### src/rtl/audio_tone_pkg.sv
// audio_tone_pkg
// Shared types and defaults for the multi-channel audio test-tone source.
//   wave_mode_t   : per-channel waveform select (saw/square/triangle/silent)
//   DEF_*         : default widths for the top-level parameters
//   spread_phase  : reset phase of channel ch when phases are spread evenly
package audio_tone_pkg;

    typedef enum logic [1:0] {
        WAVE_SAW      = 2'd0,
        WAVE_SQUARE   = 2'd1,
        WAVE_TRIANGLE = 2'd2,
        WAVE_SILENT   = 2'd3
    } wave_mode_t;

    localparam int DEF_BIT_WIDTH   = 16;
    localparam int DEF_CHANNELS    = 2;
    localparam int DEF_PHASE_WIDTH = 24;

    // ch * 2^pw / chans, computed wide so that pw up to 32 cannot overflow.
    function automatic logic [63:0] spread_phase(input int ch, input int chans, input int pw);
        return (64'(ch) << pw) / 64'(chans);
    endfunction

endpackage

### src/rtl/delta_sigma_dac.sv
// delta_sigma_dac
// First-order delta-sigma modulator: turns an unsigned sample word into a
// 1-bit stream whose ones density is level / 2^BIT_WIDTH.
//   clk_audio : sample clock
//   reset_n   : asynchronous active-low reset
//   level     : unsigned sample word
//   pwm       : bitstream (carry of the accumulator)
module delta_sigma_dac #(
    parameter int BIT_WIDTH = 16
) (
    input  logic                 clk_audio,
    input  logic                 reset_n,
    input  logic [BIT_WIDTH-1:0] level,
    output logic                 pwm
);

    logic [BIT_WIDTH:0] r_acc;

    // The carry is dropped each cycle and becomes the output bit; the residue
    // keeps the quantisation error for the next sample.
    always_ff @(posedge clk_audio or negedge reset_n) begin
        if (!reset_n) r_acc <= '0;
        else          r_acc <= {1'b0, r_acc[BIT_WIDTH-1:0]} + {1'b0, level};
    end

    assign pwm = r_acc[BIT_WIDTH];

endmodule

### src/rtl/audio_tone_gen.sv
// audio_tone_gen
// Multi-channel audio test-tone source. Each channel runs a phase
// accumulator, shapes it into saw/square/triangle/silence, registers the
// sample word and drives a delta-sigma PWM pin.
// Optional build macro AUDIO_TONE_GEN_VOLUME_EN adds a per-channel 4-bit
// right-shift volume control.
//   clk_audio : one sample per rising edge
//   reset_n   : asynchronous active-low reset
//   enable    : 1 = run, 0 = freeze phase and mute
//   mode      : 2 bits per channel, wave_mode_t
//   phase_inc : PHASE_WIDTH bits per channel, phase step per sample
//   volume    : (AUDIO_TONE_GEN_VOLUME_EN only) 4 bits per channel, shift
//   level     : BIT_WIDTH bits per channel, registered sample word
//   pwm       : 1 bit per channel, delta-sigma bitstream
module audio_tone_gen
    import audio_tone_pkg::*;
#(
    parameter int BIT_WIDTH    = DEF_BIT_WIDTH,
    parameter int CHANNELS     = DEF_CHANNELS,
    parameter int PHASE_WIDTH  = DEF_PHASE_WIDTH,
    parameter int PHASE_SPREAD = 0
) (
    input  logic                            clk_audio,
    input  logic                            reset_n,
    input  logic                            enable,
    input  logic [2*CHANNELS-1:0]           mode,
    input  logic [PHASE_WIDTH*CHANNELS-1:0] phase_inc,
`ifdef AUDIO_TONE_GEN_VOLUME_EN
    input  logic [4*CHANNELS-1:0]           volume,
`endif
    output logic [BIT_WIDTH*CHANNELS-1:0]   level,
    output logic [CHANNELS-1:0]             pwm
);

    for (genvar g = 0; g < CHANNELS; g++) begin : g_ch
        localparam logic [PHASE_WIDTH-1:0] RST_PHASE =
            (PHASE_SPREAD != 0) ? PHASE_WIDTH'(spread_phase(g, CHANNELS, PHASE_WIDTH)) : '0;

        logic [PHASE_WIDTH-1:0] r_phase;
        logic [PHASE_WIDTH-1:0] r_inc;
        wave_mode_t             r_mode;
        logic [BIT_WIDTH-1:0]   r_level;
        logic [PHASE_WIDTH:0]   w_sum;
        logic                   w_load;
        logic [BIT_WIDTH-1:0]   w_tri;
        logic [BIT_WIDTH-1:0]   w_wave;
        logic [BIT_WIDTH-1:0]   w_shaped;

        assign w_sum = {1'b0, r_phase} + {1'b0, r_inc};

        // Shadow registers only change on a period boundary, while muted, or
        // when idle (inc == 0), so a running tone never glitches mid-period.
        assign w_load = (enable && w_sum[PHASE_WIDTH]) || !enable || (r_inc == '0);

        always_ff @(posedge clk_audio or negedge reset_n) begin
            if (!reset_n) begin
                r_phase <= RST_PHASE;
                r_inc   <= '0;
                r_mode  <= WAVE_SILENT;
            end else begin
                if (enable) r_phase <= w_sum[PHASE_WIDTH-1:0];
                if (w_load) begin
                    r_inc  <= phase_inc[g*PHASE_WIDTH +: PHASE_WIDTH];
                    r_mode <= wave_mode_t'(mode[2*g +: 2]);
                end
            end
        end

        // Triangle folds the second half of the period back down.
        assign w_tri = r_phase[PHASE_WIDTH-1] ? ~r_phase[PHASE_WIDTH-2 -: BIT_WIDTH]
                                              :  r_phase[PHASE_WIDTH-2 -: BIT_WIDTH];

        always_comb begin
            w_wave = '0;
            case (r_mode)
                WAVE_SAW:      w_wave = r_phase[PHASE_WIDTH-1 -: BIT_WIDTH];
                WAVE_SQUARE:   w_wave = r_phase[PHASE_WIDTH-1] ? '0 : '1;
                WAVE_TRIANGLE: w_wave = w_tri;
                default:       w_wave = '0;
            endcase
        end

`ifdef AUDIO_TONE_GEN_VOLUME_EN
        logic [3:0] r_vol;

        always_ff @(posedge clk_audio or negedge reset_n) begin
            if (!reset_n)    r_vol <= '0;
            else if (w_load) r_vol <= volume[4*g +: 4];
        end

        // Shift of 15 is treated as full mute rather than leaving the MSB.
        assign w_shaped = (r_vol >= 4'd15) ? '0 : (w_wave >> r_vol);
`else
        assign w_shaped = w_wave;
`endif

        always_ff @(posedge clk_audio or negedge reset_n) begin
            if (!reset_n)    r_level <= '0;
            else if (enable) r_level <= w_shaped;
            else             r_level <= '0;
        end

        assign level[g*BIT_WIDTH +: BIT_WIDTH] = r_level;

        delta_sigma_dac #(
            .BIT_WIDTH (BIT_WIDTH)
        ) u_dac (
            .clk_audio (clk_audio),
            .reset_n   (reset_n),
            .level     (r_level),
            .pwm       (pwm[g])
        );
    end

endmodule

### config.mk
export PLATFORM = ihp-sg13g2
export DESIGN_NAME = audio_tone_gen
export DESIGN_NICKNAME = d
export VERILOG_FILES = /design/src/rtl/audio_tone_pkg.sv /design/src/rtl/delta_sigma_dac.sv /design/src/rtl/audio_tone_gen.sv
export SDC_FILE = /design/constraint.sdc
export NUM_CORES = 1
export LEC_CHECK = 0
export ABC_AREA = 1
export BUFFER_PORTS_ARGS = -buffer_cell sg13g2_buf_4
export CAP_MARGIN = 15
export CORE_MARGIN = 18
export CORE_UTILIZATION = 55
export CTS_BUF_LIST = sg13g2_buf_4 sg13g2_buf_8
export CTS_CLUSTER_DIAMETER = 100
export DETAILED_ROUTE_END_ITERATION = 10
export PLACE_DENSITY = 0.79
export SYNTH_ARGS = -nofsm -noshare
export SYNTH_HDL_FRONTEND = slang
export SYNTH_SLANG_ARGS = --single-unit
export TNS_END_PERCENT = 1
### constraint.sdc
create_clock -name clk_audio -period 2.2 [get_ports clk_audio]
set_clock_uncertainty 0.2 [all_clocks]
set_input_delay 0.44 -clock clk_audio [delete_from_list [all_inputs] [get_ports clk_audio]]
set_output_delay 0.44 -clock clk_audio [all_outputs]
set_load 0.03 [all_outputs]
==> results.yml <==
run_status:
  outcome: "finished with violations"
  failed_checks: "fanout limit, setup timing"
drt:
  drt-total-wl_um: 29500
  viasPerCell: 5.55
  dr.pass1.iters: 5
  ant_nets: 0
  route.detailed.drc: 0
  vias: 8034
  drt_iter0_drc: 325
  avgRoutedWirePerCell_um: 20.4
cells_and_area:
  utilization: 0.678
  area_growth_pct: 19.8
  nNetsFinal: 1499
  antenna_cells: 0
  drive_gt1_frac: 0.188
worst_setup_path:
  slowest_stage: "dfrbpq_2"
  r2r_slack_ps: -270
  r2r_start: "g_ch[1].r_inc[0]$_DFFE_PN0P_"
  r2r-end: "g_ch[1].r_inc[11]$_DFFE_PN0P_"
  crit_family: "simple AND/OR/NAND/NOR gates"
  required_ps: 2170
  path_buf_inv: 2
  crit_path_frequent_cell: "nand2_2"
  start_kind: "flip-flop"
  end_kind: "flip-flop"
  max_stage_delay_ps: 190
  critPathArrivalTime_ps: 2450
  crit_type: "flip-flop to flip-flop"
  worst-r2r-cell-count: 27
  crit_fanout: 5
die:
  io-pin-count: 89
  die_y_um: 214
  die_x_um: 214
  die-area_um2: 45900
  n_tap_cell: 0
  rows: 46
  fp.coreArea_um2: 30900
  start_util: 0.566
timing:
  fin_crit_ps: 2470
  clock.fmax_mhz: 405
  fin_ws_ps: -272
  relSlewSlack: 0.884
  drv_slew: 0
  rsz0062_at_grt: "yes"
  worst_slew_pin_slew_ps: 290
  final-setup-viol-count: 68
  holdWs_ps: 71.1
  drv_fanout: 1
  period_share: 1.12
  report.final.hold_viol_count: 0
  finalSetupTns_ps: -13290
yosys:
  yosysSeqAreaShare: 0.465
  ys_ff_latch: 166
  postSynthAreaPerCell_um2: 14.9
  syn_nets: 1230
  synth-main-ff-cell: "dfrbpq_1"
  synthDistinctLibCells: 26
  synthCells: 1175
  synth_area_um2: 17500
  yosysWarnings: 1
pwr:
  power.total_w: 0.0169
  powerDensity_nw_per_um2: 807
  peakVddDrop_uv: 11700
  leakage_nw: 779
global_route:
  grt_first_pass_wirelength_um: 48100
  antenna_found_initial: 0
  grt_pass1_vias: 8181
  grt_overflow: 0
  track_usage: 0.0873
  grt_max_degree: 17
clock_network:
  cts_buffers: 49
  postCtsHoldBufs: 0
  clk_latency_ps: 300
  tritoncts: "done"
  clock-sinks: 166
  root_buffer: "buf_8"
  cts_buffer_depth: 3
  clk_pin_slew_ps: 30
  htreeDepth: 5
place:
  place.gp.congestion: 0.498
  io_buffer_count: 88
  dp_hpwl_um: 23000
hold_path:
  hold_depth: 1
  hold_start: "g_ch[0].u_dac.r_acc[0]$_DFF_PN0_"
  worstHoldPathType: "flip-flop to flip-flop"
  min_to: "g_ch[0].u_dac.r_acc[0]$_DFF_PN0_"
run:
  cap_violations: 0
## through the flow
step / instance area (um2) / worst slack (ps) / instances
after floorplan: 17500 / -57.4 / 1175
after global routing: 20900 / -484 / 1448
after global placement: 19500 / -212 / 1383
after CTS: 20800 / -270 / 1444
after detailed placement: 19500 / -270 / 1383
final: 20900 / -272 / 1448
## placed cells by master (no fill, tap or decap), types with 8 or more instances in the layout
cell type / n
nand2_1: 200
dfrbpq_1: 158
inv_1: 128
nor2b_1: 19
o21ai_1: 67
nand4_1: 12
a21oi_2: 13
dfrbpq_2: 8
nor2_1: 127
buf_1: 154
buf_4: 88
nand3_1: 41
xnor2_1: 32
nand2_2: 87
nand2b_1: 39
xor2_1: 74
a221oi_1: 28
a21oi_1: 75
buf_8: 62
## worst max-delay path by stage
stage	start	end	slack, ps	depth (start not counted)
floorplan	g_ch[1].r_phase[0]$_DFFE_PN0P_	g_ch[1].r_inc[14]$_DFFE_PN0P_	-60	28
global placement	g_ch[0].r_inc[0]$_DFFE_PN0P_	g_ch[0].r_inc[17]$_DFFE_PN0P_	-210	28
detailed placement	g_ch[0].r_inc[0]$_DFFE_PN0P_	g_ch[0].r_inc[16]$_DFFE_PN0P_	-270	28
CTS	g_ch[0].r_inc[0]$_DFFE_PN0P_	g_ch[0].r_inc[3]$_DFFE_PN0P_	-270	28
global route	g_ch[1].r_inc[0]$_DFFE_PN0P_	g_ch[1].r_mode[1]$_DFFE_PN1P_	-480	28
finish	g_ch[1].r_inc[0]$_DFFE_PN0P_	g_ch[1].r_inc[11]$_DFFE_PN0P_	-270	27
## what timing repair did
item,4_1_cts,5_1_grt
setup buffers,6,4
cloned,0,0
pin swaps,4,4
hold endpoints to repair,0,0
endpoints found under the setup margin,70,79
gates resized for setup,16,16
## area by class of cell
| type | instances | area, um2 |
|---|---|---|
| Timing Repair Buffer | 265 | 2900 |
| Multi-Input combinational cell | 840 | 8040 |
| Fill cell | 1482 | 9940 |
| Clock inverter | 6 | 32.7 |
| Sequential cell | 166 | 8150 |
| Inverter | 122 | 664 |
| Clock buffer | 49 | 1160 |
## power by group
part	switching [W]	total [W]	internal, W
sequential	0.000737	0.00693	0.00619
clock	0.000872	0.00251	0.00164
combinational	0.00397	0.00746	0.00349
## cells in the mapped netlist (8+ instances only)
cell type  number  area, um2
nand2_1       208       1510
buf_1          35        254
nand4_1        12        131
a221oi_1       28        406
nand3_1        41        372
buf_16          8        363
nor2b_1        19        172
nand2_2        79        860
nand2b_1       39        354
xor2_1         74       1070
nor2_1        128        929
inv_1         122        664
o21ai_1        67        608
a21oi_1        82        744
dfrbpq_1      166       8130
xnor2_1        32        464
## routing by layer
metal   wire length, um  part of all wire  vias up  track usage
Metal1                -                 -     4432            -
Metal2            16100              0.55     3466        0.215
Metal3            12700              0.43      136        0.141
Metal4              717             0.024        0     0.000964
Metal5                0                 0        -            0
## cell families after synthesis
logic type | synth area share
buffers and inverters | 0.0787
xor gates and xnor gates | 0.0880
DFF | 0.465
and+or+nand+nor | 0.261
AOI/OAI and AO/OA | 0.107
## state kept, by name, summed over array words and instances (netlist names)
| name | flops |
|---|---|
| g_ch.r_phase | 48 |
| g_ch.r_level | 32 |
| g_ch.r_mode | 4 |
| g_ch.r_inc | 48 |
| g_ch.u_dac.r_acc | 34 |
Note: power is estimated with default switching activity, not from simulation.
